Note: the PDK is modified. The flow below ran on IHP SG13G2 with a modified .lib file, in which the cells' delays, pin capacitances and power were randomly rescaled. The results are therefore not those of the original IHP SG13G2. The other PDK files (.lef, .gds, wire RC) are unchanged.

$ cat src/rtl/aesl_deadlock_watchdog_ctrl_if.sv
// Handshake bundle between the kernel monitor top (master) and the deadlock watchdog (slave).
interface aesl_deadlock_watchdog_ctrl_if #(
    parameter int N_AXIS = 2,
    parameter int N_INST = 2,
    parameter int CNT_W  = 16
);
    logic              enable;
    logic              clear;
    logic [N_AXIS-1:0] axis_block_sigs;
    logic [N_INST-1:0] inst_idle_sigs;
    logic [N_INST-1:0] inst_block_sigs;
    logic              block;
    logic              block_pulse;
    logic [N_AXIS-1:0] block_snapshot;
    logic [CNT_W-1:0]  stall_cycles;
    logic [1:0]        state;

    modport master (
        output enable, clear, axis_block_sigs, inst_idle_sigs, inst_block_sigs,
        input  block, block_pulse, block_snapshot, stall_cycles, state
    );

    modport slave (
        input  enable, clear, axis_block_sigs, inst_idle_sigs, inst_block_sigs,
        output block, block_pulse, block_snapshot, stall_cycles, state
    );
endinterface

$ cat src/rtl/aesl_deadlock_watchdog_ctrl.sv
// Deadlock watchdog: qualifies a stream/instance stall with a persistence timer and
// latches the verdict plus a snapshot of the blocking channels until cleared.
module aesl_deadlock_watchdog_ctrl #(
    parameter int                N_AXIS    = 2,
    parameter int                N_INST    = 2,
    parameter logic [N_INST-1:0] INST_MASK = 2'b01,
    parameter int                TIMEOUT   = 16,
    parameter int                CNT_W     = 16
) (
    input logic                    kernel_monitor_clock,
    input logic                    kernel_monitor_reset,
    aesl_deadlock_watchdog_ctrl_if.slave wd
);
    typedef enum logic [1:0] {IDLE = 2'd0, ARMED = 2'd1, COUNTING = 2'd2, DEADLOCK = 2'd3} state_t;

    localparam logic [CNT_W-1:0] TIMEOUT_C = CNT_W'(TIMEOUT);

    state_t            st;
    logic [CNT_W-1:0]  cnt;
    logic [N_AXIS-1:0] prev_blk;
    logic [N_AXIS-1:0] snap;
    logic              block_r;
    logic              pulse_r;

    logic [N_INST-1:0] inst_stalled;
    logic              stall;
    logic [CNT_W-1:0]  cnt_inc;
    logic              timeout_hit;

    // Masked instances are tied-off slots and always count as stalled.
    for (genvar i = 0; i < N_INST; i++) begin : g_inst
        assign inst_stalled[i] = INST_MASK[i] | wd.inst_idle_sigs[i] | wd.inst_block_sigs[i];
    end

    assign stall       = (|wd.axis_block_sigs) & (&inst_stalled);
    assign cnt_inc     = (cnt == {CNT_W{1'b1}}) ? cnt : cnt + 1'b1;
    assign timeout_hit = (cnt_inc >= TIMEOUT_C);

    always_ff @(posedge kernel_monitor_clock) begin
        if (kernel_monitor_reset) begin
            st       <= IDLE;
            cnt      <= '0;
            prev_blk <= '0;
            snap     <= '0;
            block_r  <= 1'b0;
            pulse_r  <= 1'b0;
        end else begin
            pulse_r <= 1'b0;
            case (st)
                IDLE: begin
                    cnt <= '0;
                    if (wd.enable) st <= ARMED;
                end
                ARMED: begin
                    if (!wd.enable) begin
                        st  <= IDLE;
                        cnt <= '0;
                    end else if (stall) begin
                        cnt      <= {{(CNT_W-1){1'b0}}, 1'b1};
                        prev_blk <= wd.axis_block_sigs;
                        if (TIMEOUT <= 1) begin
                            st      <= DEADLOCK;
                            block_r <= 1'b1;
                            pulse_r <= 1'b1;
                            snap    <= wd.axis_block_sigs;
                        end else begin
                            st <= COUNTING;
                        end
                    end
                end
                COUNTING: begin
                    if (!wd.enable) begin
                        st  <= IDLE;
                        cnt <= '0;
                    end else if (!stall) begin
                        st  <= ARMED;
                        cnt <= '0;
                    end else if (wd.axis_block_sigs != prev_blk) begin
                        // A shift in which channels block means data is still moving.
                        cnt      <= {{(CNT_W-1){1'b0}}, 1'b1};
                        prev_blk <= wd.axis_block_sigs;
                    end else begin
                        cnt <= cnt_inc;
                        if (timeout_hit) begin
                            st      <= DEADLOCK;
                            block_r <= 1'b1;
                            pulse_r <= 1'b1;
                            snap    <= wd.axis_block_sigs;
                        end
                    end
                end
                DEADLOCK: begin
                    if (wd.clear) begin
                        st      <= IDLE;
                        cnt     <= '0;
                        snap    <= '0;
                        block_r <= 1'b0;
                    end
                end
                default: st <= IDLE;
            endcase
        end
    end

    assign wd.state          = st;
    assign wd.stall_cycles   = cnt;
    assign wd.block          = block_r;
    assign wd.block_pulse    = pulse_r;
    assign wd.block_snapshot = snap;
endmodule

$ cat src/flat_wrapper.sv
// flat-port wrapper written by rule: the top's interface ports become plain ports
module aesl_deadlock_watchdog_ctrl_flat 
#(
    parameter int                N_AXIS    = 2,
    parameter int                N_INST    = 2,
    parameter logic [N_INST-1:0] INST_MASK = 2'b01,
    parameter int                TIMEOUT   = 16,
    parameter int                CNT_W     = 16
)
  (kernel_monitor_clock, kernel_monitor_reset, wd_enable, wd_clear, wd_axis_block_sigs, wd_inst_idle_sigs, wd_inst_block_sigs, wd_block, wd_block_pulse, wd_block_snapshot, wd_stall_cycles, wd_state);
  aesl_deadlock_watchdog_ctrl_if #(.N_AXIS(N_AXIS), .N_INST(N_INST), .CNT_W(CNT_W)) wd_i ();
  input logic kernel_monitor_clock;
  input logic kernel_monitor_reset;
  input wire logic [$bits(wd_i.enable)-1:0] wd_enable;
  input wire logic [$bits(wd_i.clear)-1:0] wd_clear;
  input wire logic [$bits(wd_i.axis_block_sigs)-1:0] wd_axis_block_sigs;
  input wire logic [$bits(wd_i.inst_idle_sigs)-1:0] wd_inst_idle_sigs;
  input wire logic [$bits(wd_i.inst_block_sigs)-1:0] wd_inst_block_sigs;
  output wire logic [$bits(wd_i.block)-1:0] wd_block;
  output wire logic [$bits(wd_i.block_pulse)-1:0] wd_block_pulse;
  output wire logic [$bits(wd_i.block_snapshot)-1:0] wd_block_snapshot;
  output wire logic [$bits(wd_i.stall_cycles)-1:0] wd_stall_cycles;
  output wire logic [$bits(wd_i.state)-1:0] wd_state;
  assign wd_i.enable = wd_enable;
  assign wd_i.clear = wd_clear;
  assign wd_i.axis_block_sigs = wd_axis_block_sigs;
  assign wd_i.inst_idle_sigs = wd_inst_idle_sigs;
  assign wd_i.inst_block_sigs = wd_inst_block_sigs;
  assign wd_block = wd_i.block;
  assign wd_block_pulse = wd_i.block_pulse;
  assign wd_block_snapshot = wd_i.block_snapshot;
  assign wd_stall_cycles = wd_i.stall_cycles;
  assign wd_state = wd_i.state;
  aesl_deadlock_watchdog_ctrl #(.N_AXIS(N_AXIS), .N_INST(N_INST), .INST_MASK(INST_MASK), .TIMEOUT(TIMEOUT), .CNT_W(CNT_W)) u_core (.kernel_monitor_clock(kernel_monitor_clock), .kernel_monitor_reset(kernel_monitor_reset), .wd(wd_i));
endmodule
$ cat config.mk
export PLATFORM = ihp-sg13g2
export DESIGN_NAME = aesl_deadlock_watchdog_ctrl_flat
export DESIGN_NICKNAME = d
export VERILOG_FILES = /design/src/rtl/aesl_deadlock_watchdog_ctrl_if.sv /design/src/rtl/aesl_deadlock_watchdog_ctrl.sv /design/src/flat_wrapper.sv
export SDC_FILE = /design/constraint.sdc
export NUM_CORES = 1
export LEC_CHECK = 0
export ABC_AREA = 0
export BUFFER_PORTS_ARGS = -buffer_cell sg13g2_buf_2
export CAP_MARGIN = 15
export CORE_MARGIN = 18
export CORE_UTILIZATION = 56
export DETAILED_ROUTE_END_ITERATION = 10
export LIB_FILES = /design/modified/sg13g2_stdcell_typ_1p20V_25C.lib
export PLACE_DENSITY = 0.79
export SYNTH_ARGS = -nofsm -noshare
export SYNTH_HDL_FRONTEND = slang
export SYNTH_SLANG_ARGS = --single-unit
$ cat constraint.sdc
create_clock -name kernel_monitor_clock -period 1.36 [get_ports kernel_monitor_clock]
set_clock_uncertainty 0.2 [all_clocks]
set_input_delay 0.408 -clock kernel_monitor_clock [delete_from_list [all_inputs] [get_ports kernel_monitor_clock]]
set_output_delay 0.408 -clock kernel_monitor_clock [all_outputs]
set_load 0.01 [all_outputs]
$ cat ihp-sg13g2_excerpts/config.mk
# From ihp-sg13g2/config.mk (excerpt)
# A value set with ?= is a default, which the design's own settings replace.
export DONT_USE_CELLS += \
sg13g2_lgcp_1 \
sg13g2_sighold \
sg13g2_slgcp_1 \
sg13g2_dfrbp_2
export MIN_ROUTING_LAYER    ?= Metal2
export MAX_ROUTING_LAYER    ?= Metal5
$ cat ihp-sg13g2_excerpts/tech.lef
# From ihp-sg13g2/lef/sg13g2_tech.lef (excerpt)
LAYER Metal2
  TYPE ROUTING ;
  DIRECTION VERTICAL ;
  PITCH 0.48 ;
  WIDTH 0.20 ;
END Metal2
LAYER Metal3
  TYPE ROUTING ;
  DIRECTION HORIZONTAL ;
  PITCH 0.42 ;
  WIDTH 0.20 ;
END Metal3
LAYER Metal4
  TYPE ROUTING ;
  DIRECTION VERTICAL ;
  PITCH 0.48 ;
  WIDTH 0.20 ;
END Metal4
LAYER Metal5
  TYPE ROUTING ;
  DIRECTION HORIZONTAL ;
  PITCH 0.42 ;
  WIDTH 0.20 ;
END Metal5
# From ihp-sg13g2/lef/sg13g2_stdcell.lef (excerpt)
SITE CoreSite
  CLASS CORE ;
  SIZE 0.48 BY 3.78 ;
END CoreSite
$ cat ihp-sg13g2_excerpts/setRC.tcl
# From ihp-sg13g2/setRC.tcl (excerpt)
# kohm/um and pF/um, for estimates until the routed wires are extracted.
set_layer_rc -layer Metal2 -resistance 2.53519E-03 -capacitance 1.69121E-04
set_layer_rc -layer Metal3 -resistance 1.54329E-03 -capacitance 1.82832E-04
set_layer_rc -layer Metal4 -resistance 6.31424E-04 -capacitance 1.66454E-04
set_layer_rc -layer Metal5 -resistance 6.84051E-04 -capacitance 8.57431E-05
set_wire_rc -signal -resistance 2.07259E-03 -capacitance 1.73072E-04
set_wire_rc -clock -resistance 2.48603E-03 -capacitance 1.44812E-04
$ cat ihp-sg13g2_excerpts/modified/cells.lib
/* modified .lib (not the original values) */
/* Excerpt of the modified library that the flow read. It holds, for a selection of cell families,
   the type with the most instances after synthesis (run 1). Some cells of the worst setup path
   after layout (run 1) are included. Delay tables are given for some arcs of that path, cut to the
   rows and columns near its slews and loads. Of an arc's conditions, only those that set its delay
   on the path are kept. The other tables are samples, cut to their first index points. Everything
   else is left out. */
/* /design/modified/sg13g2_stdcell_typ_1p20V_25C.lib (modified) */
library (sg13g2_stdcell_typ_1p20V_25C) {
  delay_model : table_lookup;
  capacitive_load_unit (1,pf);
  leakage_power_unit : "1pW";
  time_unit : "1ns";
  voltage_unit : "1V";
  input_threshold_pct_fall : 50;
  input_threshold_pct_rise : 50;
  nom_voltage : 1.2;
  output_threshold_pct_fall : 50;
  output_threshold_pct_rise : 50;
  slew_lower_threshold_pct_fall : 20;
  slew_lower_threshold_pct_rise : 20;
  slew_upper_threshold_pct_fall : 80;
  slew_upper_threshold_pct_rise : 80;
  power_lut_template (POWER_7x7ds1) {
    variable_1 : input_transition_time;
    variable_2 : total_output_net_capacitance;
  }
  lu_table_template (TIMING_DELAY_7x7ds1) {
    variable_1 : input_net_transition;
    variable_2 : total_output_net_capacitance;
  }
  power_lut_template (passive_POWER_7x1ds1) {
    variable_1 : input_transition_time;
  }
  cell (sg13g2_a21oi_1) {
    area : 9.072;
    cell_leakage_power : 161.413;
    pin (Y) {
      direction : "output";
      function : "!((A1*A2)+B1)";
      timing () {
        related_pin : "A1";
        timing_sense : negative_unate;
        timing_type : combinational;
        cell_rise (TIMING_DELAY_7x7ds1) {
          index_1 ("0.0186, 0.0966");
          index_2 ("0.001, 0.0234");
          values ( \
            "0.0450338, 0.171555", \
            "0.0697419, 0.202716" \
          );
        }
      }
    }
    pin (A1) {
      direction : "input";
      capacitance : 0.00247141;
    }
    pin (A2) {
      direction : "input";
      capacitance : 0.00250058;
    }
    pin (B1) {
      direction : "input";
      capacitance : 0.0023602;
    }
  }
  cell (sg13g2_and2_1) {
    area : 9.072;
    cell_leakage_power : 137.61;
    pin (X) {
      direction : "output";
      function : "(A*B)";
      timing () {
        related_pin : "A";
        timing_sense : positive_unate;
        timing_type : combinational;
        cell_rise (TIMING_DELAY_7x7ds1) {
          index_1 ("0.0186, 0.0966, 0.174");
          index_2 ("0.001, 0.0234, 0.039");
          values ( \
            "0.0497231, 0.101311, 0.134089", \
            "0.0738654, 0.126184, 0.158904", \
            "0.0897082, 0.142646, 0.175536" \
          );
        }
      }
    }
    pin (A) {
      direction : "input";
      capacitance : 0.00233916;
    }
    pin (B) {
      direction : "input";
      capacitance : 0.00233323;
    }
  }
  cell (sg13g2_buf_1) {
    area : 7.2576;
    pin (X) {
      direction : "output";
      function : "A";
      timing () {
        related_pin : "A";
        timing_sense : positive_unate;
        timing_type : combinational;
        cell_rise (TIMING_DELAY_7x7ds1) {
          index_1 ("0.174, 0.3294");
          index_2 ("0.001, 0.0234, 0.039");
          values ( \
            "0.0768031, 0.126376, 0.158614", \
            "0.0983519, 0.150001, 0.182178" \
          );
        }
      }
    }
    pin (A) {
      direction : "input";
      capacitance : 0.00224076;
    }
  }
  cell (sg13g2_buf_2) {
    area : 9.072;
    cell_leakage_power : 245.086;
    pin (X) {
      direction : "output";
      function : "A";
    }
    pin (A) {
      direction : "input";
      capacitance : 0.00259307;
    }
  }
  cell (sg13g2_dfrbpq_1) {
    area : 48.9888;
    cell_leakage_power : 668.776;
    pin (Q) {
      direction : "output";
      function : "IQ";
      timing () {
        related_pin : "CLK";
        timing_sense : non_unate;
        timing_type : rising_edge;
        cell_rise (TIMING_DELAY_7x7ds1) {
          index_1 ("0.0186, 0.0966, 0.174");
          index_2 ("0.0234, 0.039");
          values ( \
            "0.183891, 0.219844", \
            "0.215553, 0.251601", \
            "0.236757, 0.272797" \
          );
        }
      }
    }
    pin (CLK) {
      direction : "input";
      capacitance : 0.00221574;
      internal_power () {
        rise_power (passive_POWER_7x1ds1) {
          index_1 ("0.0186, 0.0966");
          values ( \
            "0.0141399, 0.0136454" \
          );
        }
      }
    }
    pin (D) {
      direction : "input";
      capacitance : 0.0011357;
    }
    pin (RESET_B) {
      direction : "input";
      capacitance : 0.00406933;
    }
    ff (IQ,IQN) {
      clear : "RESET_B'";
      clocked_on : "CLK";
      next_state : "D";
    }
  }
  cell (sg13g2_inv_1) {
    area : 5.4432;
    cell_leakage_power : 59.223;
    pin (Y) {
      direction : "output";
      function : "!(A)";
      timing () {
        related_pin : "A";
        timing_sense : negative_unate;
        timing_type : combinational;
        cell_rise (TIMING_DELAY_7x7ds1) {
          index_1 ("0.0186, 0.0966");
          index_2 ("0.001, 0.0234");
          values ( \
            "0.0152179, 0.0628237", \
            "0.0294767, 0.0942605" \
          );
        }
      }
    }
    pin (A) {
      direction : "input";
      capacitance : 0.0029248;
    }
  }
  cell (sg13g2_mux2_1) {
    area : 18.144;
    cell_leakage_power : 224.168;
    pin (X) {
      direction : "output";
      function : "(!S*A0)+(S*A1)";
      timing () {
        related_pin : "A0";
        timing_sense : positive_unate;
        timing_type : combinational;
        cell_rise (TIMING_DELAY_7x7ds1) {
          index_1 ("0.0186, 0.0966");
          index_2 ("0.001, 0.0234, 0.039");
          values ( \
            "0.0489904, 0.092782, 0.120308", \
            "0.0710123, 0.11501, 0.142596" \
          );
        }
      }
    }
    pin (A0) {
      direction : "input";
      capacitance : 0.00311422;
    }
    pin (A1) {
      direction : "input";
      capacitance : 0.00323076;
    }
    pin (S) {
      direction : "input";
      capacitance : 0.00565635;
    }
  }
  cell (sg13g2_nand2_1) {
    area : 7.2576;
    cell_leakage_power : 116.994;
    pin (Y) {
      direction : "output";
      function : "!(A*B)";
      internal_power () {
        related_pin : "B";
        rise_power (POWER_7x7ds1) {
          index_1 ("0.0186, 0.0966, 0.174");
          index_2 ("0.001, 0.0234, 0.039");
          values ( \
            "0.00281968, 0.00303295, 0.00299727", \
            "0.00259917, 0.00283617, 0.00284369", \
            "0.00276733, 0.00274703, 0.00280067" \
          );
        }
      }
    }
    pin (A) {
      direction : "input";
      capacitance : 0.00314566;
    }
    pin (B) {
      direction : "input";
      capacitance : 0.00324615;
    }
  }
  cell (sg13g2_nand3_1) {
    area : 9.072;
    pin (Y) {
      direction : "output";
      function : "!(A*B*C)";
      timing () {
        related_pin : "B";
        timing_sense : negative_unate;
        timing_type : combinational;
        cell_fall (TIMING_DELAY_7x7ds1) {
          index_1 ("0.0186, 0.0966, 0.174, 0.3294");
          index_2 ("0.001, 0.0234");
          values ( \
            "0.0373204, 0.13205", \
            "0.0555106, 0.156145", \
            "0.0675058, 0.178228", \
            "0.0836794, 0.215969" \
          );
        }
      }
    }
    pin (A) {
      direction : "input";
      capacitance : 0.00313895;
    }
    pin (B) {
      direction : "input";
      capacitance : 0.00328034;
    }
    pin (C) {
      direction : "input";
      capacitance : 0.0032473;
    }
  }
  cell (sg13g2_nor2_1) {
    area : 7.2576;
    cell_leakage_power : 68.8265;
    pin (Y) {
      direction : "output";
      function : "!(A+B)";
    }
    pin (A) {
      direction : "input";
      capacitance : 0.00261498;
    }
    pin (B) {
      direction : "input";
      capacitance : 0.00251039;
    }
  }
  cell (sg13g2_nor4_2) {
    area : 21.7728;
    pin (Y) {
      direction : "output";
      function : "!(A+B+C+D)";
      timing () {
        related_pin : "B";
        timing_sense : negative_unate;
        timing_type : combinational;
        cell_rise (TIMING_DELAY_7x7ds1) {
          index_1 ("0.0186, 0.0966, 0.174");
          index_2 ("0.001, 0.0468");
          values ( \
            "0.0680973, 0.243974", \
            "0.0843341, 0.261061", \
            "0.0949018, 0.274651" \
          );
        }
      }
    }
    pin (A) {
      direction : "input";
      capacitance : 0.00495264;
    }
    pin (B) {
      direction : "input";
      capacitance : 0.00491676;
    }
    pin (C) {
      direction : "input";
      capacitance : 0.00487797;
    }
    pin (D) {
      direction : "input";
      capacitance : 0.00475921;
    }
  }
  cell (sg13g2_o21ai_1) {
    area : 9.072;
    cell_leakage_power : 183.628;
    pin (Y) {
      direction : "output";
      function : "!((A1+A2)*B1)";
      timing () {
        related_pin : "A1";
        timing_sense : negative_unate;
        timing_type : combinational;
        cell_fall (TIMING_DELAY_7x7ds1) {
          index_1 ("0.0186, 0.0966");
          index_2 ("0.001, 0.0234");
          values ( \
            "0.0329033, 0.100383", \
            "0.0519807, 0.125354" \
          );
        }
      }
      timing () {
        related_pin : "B1";
        timing_sense : negative_unate;
        timing_type : combinational;
        when : "(!A1 * A2)";
        cell_rise (TIMING_DELAY_7x7ds1) {
          index_1 ("0.0186, 0.0966");
          index_2 ("0.001, 0.0234");
          values ( \
            "0.01861, 0.0737427", \
            "0.0354943, 0.104552" \
          );
        }
      }
      internal_power () {
        related_pin : "B1";
        rise_power (POWER_7x7ds1) {
          index_1 ("0.0186, 0.0966, 0.174");
          index_2 ("0.001, 0.0234");
          values ( \
            "0.00222672, 0.00290197", \
            "0.00202507, 0.00259164", \
            "0.00222003, 0.00240144" \
          );
        }
      }
    }
    pin (A1) {
      direction : "input";
      capacitance : 0.00337155;
    }
    pin (A2) {
      direction : "input";
      capacitance : 0.0033406;
    }
    pin (B1) {
      direction : "input";
      capacitance : 0.00320963;
    }
  }
  cell (sg13g2_or2_1) {
    area : 9.072;
    cell_leakage_power : 126.385;
    pin (X) {
      direction : "output";
      function : "(A+B)";
    }
    pin (A) {
      direction : "input";
      capacitance : 0.00266625;
    }
    pin (B) {
      direction : "input";
      capacitance : 0.00248089;
    }
  }
  cell (sg13g2_or2_2) {
    area : 10.8864;
    pin (X) {
      direction : "output";
      function : "(A+B)";
      timing () {
        related_pin : "B";
        timing_sense : positive_unate;
        timing_type : combinational;
        cell_fall (TIMING_DELAY_7x7ds1) {
          index_1 ("0.0186, 0.0966, 0.174");
          index_2 ("0.001, 0.0468");
          values ( \
            "0.103947, 0.175433", \
            "0.135189, 0.206898", \
            "0.160629, 0.233625" \
          );
        }
      }
    }
    pin (A) {
      direction : "input";
      capacitance : 0.00265258;
    }
    pin (B) {
      direction : "input";
      capacitance : 0.00246632;
    }
  }
  cell (sg13g2_tiehi) {
    area : 7.2576;
    cell_leakage_power : 69.6793;
    pin (L_HI) {
      direction : "output";
      function : "1";
    }
  }
  cell (sg13g2_xnor2_1) {
    area : 14.5152;
    cell_leakage_power : 153.866;
    pin (Y) {
      direction : "output";
      function : "!(A^B)";
      timing () {
        related_pin : "A";
        timing_sense : non_unate;
        timing_type : combinational;
        cell_rise (TIMING_DELAY_7x7ds1) {
          index_1 ("0.0186, 0.0966, 0.174");
          index_2 ("0.001, 0.0234, 0.039");
          values ( \
            "0.0380773, 0.13049, 0.193443", \
            "0.0573565, 0.153008, 0.216215", \
            "0.069333, 0.172457, 0.23621" \
          );
        }
      }
    }
    pin (A) {
      direction : "input";
      capacitance : 0.00416012;
    }
    pin (B) {
      direction : "input";
      capacitance : 0.00376535;
    }
  }
}
# results with the modified .lib
Word-level counts from Yosys, hierarchy flattened --
Index checks and enable logic that the tools add are counted.
Storage, ports and cells: logic and storage cells 74, register bits after elaboration 24
Cells by class: multiplexer cells 35, equality and inequality tests 17, add/sub/neg operators 1, order comparisons 1, reduce and logical (&&, ||, !) cells 9, bitwise operators 5
Operator list (count):
- 2-to-1 mux 16 bit | 7
- case mux 16 bit (4 select lines) | 1
- 2-to-1 mux 2 bit | 17
- adder 16 x 1 -> 16 bit (second input constant) | 1
- equality test 16 bit (second input constant) | 1
- greater-or-equal comparator 16 x 5 -> 1 bit (second input constant) | 1
- AND reduction 6 bit | 2
- != test 2 bit (second input constant) | 5
- != test 2 x 1 -> 1 bit (second input constant) | 4
- != test 4 bit (second input constant) | 2
- case mux 2 bit (2 select lines) | 2
- case mux 2 bit (4 select lines) | 1
- 2-to-1 mux 1 bit | 6
- AND reduction 5 bit | 1
- OR reduction 5 bit | 1
- equality test 2 bit (second input constant) | 2
- nonzero test 2 bit | 2
- != test 3 x 2 -> 1 bit (second input constant) | 1
- inverter 1 bit | 3
- equality test 2 x 1 -> 1 bit (second input constant) | 1
- logical NOT 2 bit | 1
- != test 2 bit | 1
- case mux 1 bit (2 select lines) | 1
- AND reduction 2 bit | 1
- other kinds (3) | 3

Logic depth before layout (Yosys ltp) --
Gate-level depths: netlist (run 1).
word-level depth 8, gate-level depth with buffers 7, mapped depth without buffers 5

Least setup slack after synthesis (run 1) --
Ideal clock, no wire load.
kind input port to flip-flop, start in wd_axis_block_sigs[1], end reg u_core.cnt[11], in the netlist u_core.wd.stall_cycles[11], path buffers 2, arrival 0.898 ns, data required time 1.057 ns, cell stages on the path 7, slack 0.159 ns, setup time 0.103 ns, cells stage by stage or2_1 -> and2_1 -> o21ai_1 -> buf_2 -> buf_2 -> nand2_1 -> a21oi_1
On the way: cells in the longest elaborated chain, start to end 5
Ends and longest elaborated chain:
- start: declaration | RTL line flat_wrapper.sv:16 | input wire logic [$bits(wd_i.axis_block_sigs)-1:0] wd_axis_block_sigs;
- != test 2 bit / OR reduction 2 bit (equally long branches) | RTL line aesl_deadlock_watchdog_ctrl.sv:78, aesl_deadlock_watchdog_ctrl.sv:35
- 2-to-1 mux 16 bit / AND 1 bit (equally long branches) | RTL line aesl_deadlock_watchdog_ctrl.sv:78, aesl_deadlock_watchdog_ctrl.sv:35
- 2-to-1 mux 16 bit | RTL line aesl_deadlock_watchdog_ctrl.sv:75 | end else if (!stall) begin
- 2-to-1 mux 16 bit | RTL line aesl_deadlock_watchdog_ctrl.sv:72 | if (!wd.enable) begin
- case mux 16 bit (4 select lines) | RTL line aesl_deadlock_watchdog_ctrl.sv:49 | case (st)
- end signal: assignment | RTL line aesl_deadlock_watchdog_ctrl.sv:59 | cnt <= {{(CNT_W-1){1'b0}}, 1'b1};
- end signal: assignment | RTL line aesl_deadlock_watchdog_ctrl.sv:80 | cnt <= {{(CNT_W-1){1'b0}}, 1'b1};
- end signal: assignment | RTL line aesl_deadlock_watchdog_ctrl.sv:83 | cnt <= cnt_inc;
- end: declaration | RTL line aesl_deadlock_watchdog_ctrl.sv:19 | logic [CNT_W-1:0] cnt;
Several ways; a longest one is shown, not always the timed one. A chain may end at the register's enable or synchronous reset.

Final worst setup path (run 1) --
start reg u_core.cnt[5], in the netlist u_core.wd.stall_cycles[5], end reg u_core.cnt[4], in the netlist u_core.wd.stall_cycles[4]
On the way: cells in the longest elaborated chain, start to end 6
Ends and longest elaborated chain:
- equality test 16 bit | RTL line aesl_deadlock_watchdog_ctrl.sv:36 | assign cnt_inc = (cnt == {CNT_W{1'b1}}) ? cnt : cnt + 1'b1;
- 2-to-1 mux 16 bit | RTL line aesl_deadlock_watchdog_ctrl.sv:36
- 2-to-1 mux 16 bit | RTL line aesl_deadlock_watchdog_ctrl.sv:78 | end else if (wd.axis_block_sigs != prev_blk) begin
- 2-to-1 mux 16 bit | RTL line aesl_deadlock_watchdog_ctrl.sv:75
- 2-to-1 mux 16 bit | RTL line aesl_deadlock_watchdog_ctrl.sv:72
- case mux 16 bit (4 select lines) | RTL line aesl_deadlock_watchdog_ctrl.sv:49
Every way passes these cells.

Cells and area after synthesis (run 1), for the excerpt's cell types --
Instances and area:
- o21ai_1 | count 32, area 290.3 µm²
- dfrbpq_1 | count 24, area 1175.7 µm²
- nand2_1 | count 15, area 108.9 µm²
- nor2_1 | count 12, area 87.1 µm²
- a21oi_1 | count 11, area 99.8 µm²
- and2_1 | count 10, area 90.7 µm²
- nand3_1 | count 10, area 90.7 µm²
- inv_1 | count 8, area 43.5 µm²
- mux2_1 | count 4, area 72.6 µm²
- buf_2 | count 4, area 36.3 µm²
- xnor2_1 | count 2, area 29.0 µm²
- or2_1 | count 2, area 18.1 µm²
- buf_1 | count 2, area 14.5 µm²
- nor4_2 | count 1, area 21.8 µm²
- or2_2 | count 1, area 10.9 µm²
- tiehi | count 1, area 7.3 µm²
- types not in the excerpt (14) | count 45, area 497.1 µm²
- all cells | count 184, area 2694.3 µm²

Slew, load and delay along the final worst setup path (run 1) --
Loads are pin plus wire capacitance. Wire resistance can move a delay away from a plain table lookup.
Start of the path: kind flip-flop to flip-flop, clock arrival at the launching flip-flop 0.1399 ns
Arc by arc:
- dfrbpq_1 | timing arc CLK -> Q, edges rise -> rise, wire delay to the input 0.0000 ns, slew at the input 0.0464 ns, fanout 7, load 0.0298 pF, arc delay 0.2098 ns, output arrival 0.3497 ns
- nand3_1 | timing arc B -> Y, edges rise -> fall, wire delay to the input 0.0001 ns, slew at the input 0.1049 ns, fanout 3, load 0.0147 pF, arc delay 0.1190 ns, output arrival 0.4688 ns
- or2_2 | timing arc B -> X, edges fall -> fall, wire delay to the input 0.0001 ns, slew at the input 0.1018 ns, fanout 6, load 0.0292 pF, arc delay 0.1807 ns, output arrival 0.6497 ns
- nor4_2 | timing arc B -> Y, edges fall -> rise, wire delay to the input 0.0007 ns, slew at the input 0.0660 ns, fanout 8, load 0.0432 pF, arc delay 0.2400 ns, output arrival 0.8904 ns
- buf_1 | timing arc A -> X, edges rise -> rise, wire delay to the input 0.0014 ns, slew at the input 0.2624 ns, fanout 3, load 0.0146 pF, arc delay 0.1198 ns, output arrival 1.0116 ns
- o21ai_1 | timing arc A1 -> Y, edges rise -> fall, wire delay to the input 0.0002 ns, slew at the input 0.0533 ns, fanout 1, load 0.0070 pF, arc delay 0.0602 ns, output arrival 1.0720 ns
- o21ai_1 | timing arc B1 -> Y, edges fall -> rise, wire delay to the input 0.0001 ns, slew at the input 0.0441 ns, fanout 1, load 0.0018 pF, arc delay 0.0262 ns, output arrival 1.0982 ns
End of the path: arrival 1.0982 ns, data required time 1.2038 ns, slack 0.1056 ns

# results with the modified .lib
==> metrics, run 1 <==
worst hold endpoint=u_core.wd.stall_cycles[3]$_SDFFE_PP0P_; RD Place Congestion=0.471; Post-CTS Repair Setup Buffers=0; critical path startpoint category=flip-flop; Mapped Area=2690 um^2; unrepaired setup endpoints after global routing=no; post-cts resize count=0; Routed WL=5610 um; number of port buffers=29; antenna cell count=0; clock-pin slew on the worst setup and hold paths=0.05 ns; final-layout fill cell count=254; core area=4700 um^2; clock network power share=13.5%; Sw Pwr=0.000170 W; hold path cells=2; post-synth cell types=30; crit path capture type=flip-flop; Slew Viols, Final=0; Leak=126 nW; gr usage total=7.59%; die span in x=105 um; Syn-to-layout area delta=19.8%; Worst Path Required=1.20 ns; setup tns final=0 ns; Mean Syn Cell Area=14.6 um^2; clock latency on the worst-skew pair=0.14 ns; wire length per cell=22.2 um; CTS Buf Count=5; clock tree buffer depth=2; Worst Path Class, Setup=reg2reg; FMAX=797 MHz; Tcrit/Tclk final=92.2%; Worst Max-Slew Pin Slew=0.262 ns; Seq/Total Area, Yosys=43.6%; sw frac=11.3%; Detail Placement HPWL=4470 um; DR iter-0 viols=137; R2R Setup Slk=0.11 ns; FF-to-FF End=u_core.wd.stall_cycles[4]$_SDFFE_PP0P_; predominant post-synthesis flop cell=dfrbpq_1; number of global-route vias before repair=1,492; P per Cell Area=466 nW/um^2; post-synthesis cell count=184; MaxCap Viol Count=0; global-route wire length before repair=9220 um; H-tree levels=2; n_taps=0; CP Max Fanout=8; share of cells above drive strength 1=16.2%; Die Y=105 um; final period demand of the worst path=1.25 ns; Pre-antenna DRT Iters=4; vias=1,548; status=complete, no violations; FF-to-FF path depth=6; Fin. Hold Viols=0; Tot Pwr=0.00151 W; Max VDD drop=0.00802 V; hold_buf cts=0; Post-route DRC=0; Critical R2R Launch=u_core.wd.stall_cycles[5]$_SDFFE_PP0P_; clock sink count=24; Initial Utilization=57.3%; Slew headroom=89.5%; io pins=32; Final #Nets=265; pin count of the biggest net entering global routing=9; Gate power share=4.8%; die area=11,100 um^2; max-fanout violation count=0; Ys Warns=1; CTS tree=built; crit path DAT=1.10 ns; Root Driver=buf_2; drt via density=6.12; hold_sp=u_core.wd.stall_cycles[3]$_SDFFE_PP0P_; Reg power frac=81.7%; Hold Crit Class=reg2reg; # rows=18; Setup violations, final=0; internal power=0.00134 W; Yosys reg bits=24; Antenna Nets Post-Route=0; total grt overflow=0; initial antenna violation count=0
## cell usage in the layout (no fill, tap or decap)
cell and count:
a21oi_1 11, a21oi_2 3, a221oi_1 1, a22oi_1 1, and2_1 10, and4_1 1
buf_1 19, buf_2 35, dfrbpq_1 24, inv_1 8, mux2_1 4, nand2_1 15
nand2b_1 3, nand3_1 10, nand3b_1 1, nand4_1 9, nor2_1 12, nor2_2 1
nor2b_1 4, nor3_1 11, nor4_1 7, nor4_2 1, o21ai_1 32, or2_1 2
or2_2 1, tiehi 24, xnor2_1 2, xor2_1 1
## per-layer routing
metal	share of wire [%]	wire, um	up-vias	track usage (%)
Metal2	55	3100	684	21.6
Metal4	6.0	339	0	0.178
Metal3	39	2170	72	10.1
Metal1	-	-	792	-
Metal5	0	0	-	0
## kinds of logic after synthesis
group                     synth area share [%]
xor gates and xnor gates                  1.62
muxes                                     2.69
buffers and inverters                     4.92
and+or+nand+nor                           29.8
other                                    0.269
AOI/OAI and AO/OA                         17.0
DFF                                       43.6
## worst max-delay path: stages (launching register included)
cell      delay [ns]
dfrbpq_1        0.21
nand3_1         0.12
or2_2           0.18
nor4_2          0.24
buf_1           0.12
o21ai_1         0.06
o21ai_1         0.03
## Yosys cell counts, types with 2 or more instances
master	number	area share, %
nor2_1	12	3.2
nand2_1	15	4.0
or2_1	2	0.67
nor4_1	7	2.8
nor3_1	11	3.7
buf_2	4	1.3
dfrbpq_1	24	44
mux2_1	4	2.7
nand3_1	10	3.4
o21ai_1	32	11
nand2b_1	3	1.0
buf_1	2	0.54
nand4_1	9	3.6
nor2b_1	4	1.3
and2_1	10	3.4
a21oi_2	3	1.6
a21oi_1	11	3.7
inv_1	8	1.6
xnor2_1	2	1.1
## worst max-delay path by stage
stage	slack, ns	end	depth (start not counted)	from
after floorplan	0.16	u_core.wd.stall_cycles[11]$_SDFFE_PP0P_	7	wd_axis_block_sigs[1]
after global placement	0.04	u_core.wd.stall_cycles[2]$_SDFFE_PP0P_	8	wd_axis_block_sigs[1]
after detailed placement	0.02	u_core.wd.stall_cycles[3]$_SDFFE_PP0P_	8	wd_axis_block_sigs[1]
after CTS	0.10	u_core.wd.stall_cycles[4]$_SDFFE_PP0P_	6	u_core.wd.stall_cycles[5]$_SDFFE_PP0P_
after global routing	0.003	u_core.wd.stall_cycles[4]$_SDFFE_PP0P_	6	u_core.wd.stall_cycles[5]$_SDFFE_PP0P_
final	0.11	u_core.wd.stall_cycles[4]$_SDFFE_PP0P_	6	u_core.wd.stall_cycles[5]$_SDFFE_PP0P_
## flip-flops by register name, summed over array words and instances (netlist names)
| signal | count |
|---|---|
| u_core.prev_blk | 2 |
| u_core.wd.block | 1 |
| u_core.wd.block_pulse | 1 |
| u_core.wd.block_snapshot | 2 |
| u_core.wd.stall_cycles | 16 |
| u_core.wd.state | 2 |
## metrics by stage
step	std cells	util [%]	cell area [um^2]	hold WS [ns]	setup WS, ns
CTS	253	68.6	3230	0.0679	0.103
global placement	248	67.7	3180	0.0452	0.0417
global route	253	68.6	3230	0.0922	0.00301
detailed placement	248	67.7	3180	0.0574	0.0211
floorplan	207	-	2860	0.0510	0.159
finish	253	68.6	3230	0.0674	0.106
## layout make-up
class / instances / area (um^2) / share of cell area [%]
Multi-Input combinational cell: 143 / 1380 / 42.7
Sequential cell: 24 / 1180 / 36.4
Timing Repair Buffer: 49 / 410 / 12.7
Tie cell: 24 / 174 / 5.40
Clock buffer: 5 / 45.4 / 1.41
Inverter: 8 / 43.5 / 1.35
## power groups by stage
| stage | Combinational, W | Sequential (W) | Clock [W] |
|---|---|---|---|
| final | 0.0000723 | 0.00123 | 0.000204 |
| after global routing | 0.0000798 | 0.00123 | 0.000239 |
| after CTS | 0.0000706 | 0.00123 | 0.000214 |
| after detailed placement | 0.0000704 | 0.00124 | 0 |
| after global placement | 0.0000676 | 0.00124 | 0 |
| after floorplan | 0.0000441 | 0.00125 | 0 |
No activity file was read; power rests on OpenSTA's default activity.
==> inputs of run 2 (changes only) <==
- CELL_PAD_IN_SITES_DETAIL_PLACEMENT: not set -> 0
- CELL_PAD_IN_SITES_GLOBAL_PLACEMENT: not set -> 2
- CORE_UTILIZATION: 56 -> 35
- PLACE_DENSITY: 0.79 -> 0.78
# results with the modified .lib
==> run 2 against run 1 <==
Compared with the run above: clock power grew 40%; largest power group unchanged; non-clock buffer count increased by 3; routed wire length grew 3.8%; global-route usage down 2.1 points.
==> metrics, run 2 (synthesis results as in run 1) <==
status=complete, no violations; DR iter-0 viols=113; slowest CP cell=dfrbpq_1; Slew headroom=91.3%; Slew Viols, Final=0; post-cts resize count=0; Pre-antenna DRT Iters=4; R2R Setup Slk=0.12 ns; crit-path max cell delay=0.20 ns; Metal2 Wirelength=3180 um; Syn-to-layout area delta=23.0%; io pins=32; pin count of the biggest net entering global routing=9; Max VDD drop=0.00473 V; die area=15,300 um^2; drt via density=5.86; FF-to-FF End=u_core.wd.stall_cycles[1]$_SDFFE_PP0P_; max-fanout violation count=0; crit path DAT=1.08 ns; Antenna Nets Post-Route=0; Final #Nets=268; WP depth=6; Fin. Hold Viols=0; Hold Crit Class=reg2reg; Setup violations, final=0; post-route cell area=3310 um^2; Worst Max-Slew Pin Slew=0.219 ns; gr usage total=5.51%; initial antenna violation count=0; max reg flops=16; number of port buffers=29; Worst Path Required=1.20 ns; CTS Buf Count=5; antenna cell count=0; Tot Pwr=0.00159 W; commonest non-fill, non-tap cell in the layout=buf_2; utilization after layout=45.6%; H-tree levels=2; P per Cell Area=481 nW/um^2; Metal3 wire length=2460 um; hold_ws=0.0710 ns; Root Driver=buf_4; Initial Utilization=37.1%; Metal4 wire len=188 um; number of global-route vias before repair=1,553; hold_buf cts=0; global-route wire length before repair=9600 um; n_taps=0; clock sink count=24; crit path capture type=flip-flop; share of cells above drive strength 1=18.0%; vias=1,499; placed instance area=3240 um^2; core area=7260 um^2; total grt overflow=0; CP Max Fanout=8; Routed WL=5830 um; CP Cell Sequence=nand3_1 > or2_2 > nor4_2 > buf_2 > o21ai_1 > a21oi_2; clock-pin slew on the worst setup and hold paths=0.03 ns; Tcrit/Tclk final=91.2%; # rows=22; MaxCap Viol Count=0; Worst Setup SP=u_core.wd.stall_cycles[6]$_SDFFE_PP0P_; die span in x=124 um; CTS tree=built; unrepaired setup endpoints after global routing=no; critical path startpoint category=flip-flop; Worst Path Class, Setup=reg2reg; WP buf/inv=1; Die Y=124 um; Leak=309 nW; wire length per cell=22.8 um; Worst setup endpoint=u_core.wd.stall_cycles[1]$_SDFFE_PP0P_; Detail Placement HPWL=4580 um; Post-CTS Repair Setup Buffers=0; FF-to-FF path depth=6; clock latency on the worst-skew pair=0.14 ns; Post-route DRC=0; hold_sp=u_core.wd.block$_SDFFE_PP0P_; clock tree buffer depth=2; CP top delay family=simple AND/OR/NAND/NOR gates; commonest non-fill, non-tap cells in the layout=buf_2, o21ai_1, dfrbpq_1, tiehi, buf_1; final period demand of the worst path=1.24 ns; RD Place Congestion=0.469; FMAX=806 MHz; Critical R2R Launch=u_core.wd.stall_cycles[6]$_SDFFE_PP0P_; setup tns final=0 ns
[run 2: changes by cell type in the layout (fill, tap and decap cells not counted), sizes merged]
cell  change
buf       +3
[run 2: stage by stage]
stage / setup slack [ns] / instances
global route: 0.0145 / 256
floorplan: 0.159 / 207
detailed placement: 0.0178 / 251
finish: 0.120 / 256
CTS: 0.121 / 256
global placement: 0.0428 / 251
[run 2: final cells by class]
type	instances	area (um^2)
repair buffers	52	470
tie cells	24	174
inverters	8	43.5
clock buffers	5	72.6
multi-input cells	143	1380
flip-flops and latches	24	1180
fillers	474	3950
[run 2: tightest hold or removal path, delay by kind of cell (launching register included)]
kind	cells	cell delay, ns
AND/OR/NAND/NOR	2	0.10
flip-flops	1	0.14
[run 2: worst min path at each step]
stage          slack (ns)                                      to  cells after the start
6_report             0.07            u_core.wd.block$_SDFFE_PP0P_                      2
5_1_grt              0.08            u_core.wd.block$_SDFFE_PP0P_                      2
4_1_cts              0.07  u_core.wd.stall_cycles[3]$_SDFFE_PP0P_                      2
3_5_place_dp         0.06  u_core.wd.stall_cycles[3]$_SDFFE_PP0P_                      2
3_3_place_gp         0.05  u_core.wd.stall_cycles[3]$_SDFFE_PP0P_                      2
2_1_floorplan        0.05  u_core.wd.stall_cycles[3]$_SDFFE_PP0P_                      2
[run 2: layer usage]
| metal | part of all wire [%] | GRT usage (%) | up-vias |
|---|---|---|---|
| Metal1 | - | - | 800 |
| Metal2 | 54 | 14.5 | 659 |
| Metal3 | 42 | 8.34 | 40 |
| Metal4 | 3.2 | 0 | 0 |
| Metal5 | 0 | 0 | - |
[run 2: where the power goes]
part	switching (W)	total (W)	internal [W]
sequential	0.00000195	0.00123	0.00123
clock	0.000141	0.000285	0.000144
combinational	0.0000410	0.0000764	0.0000354
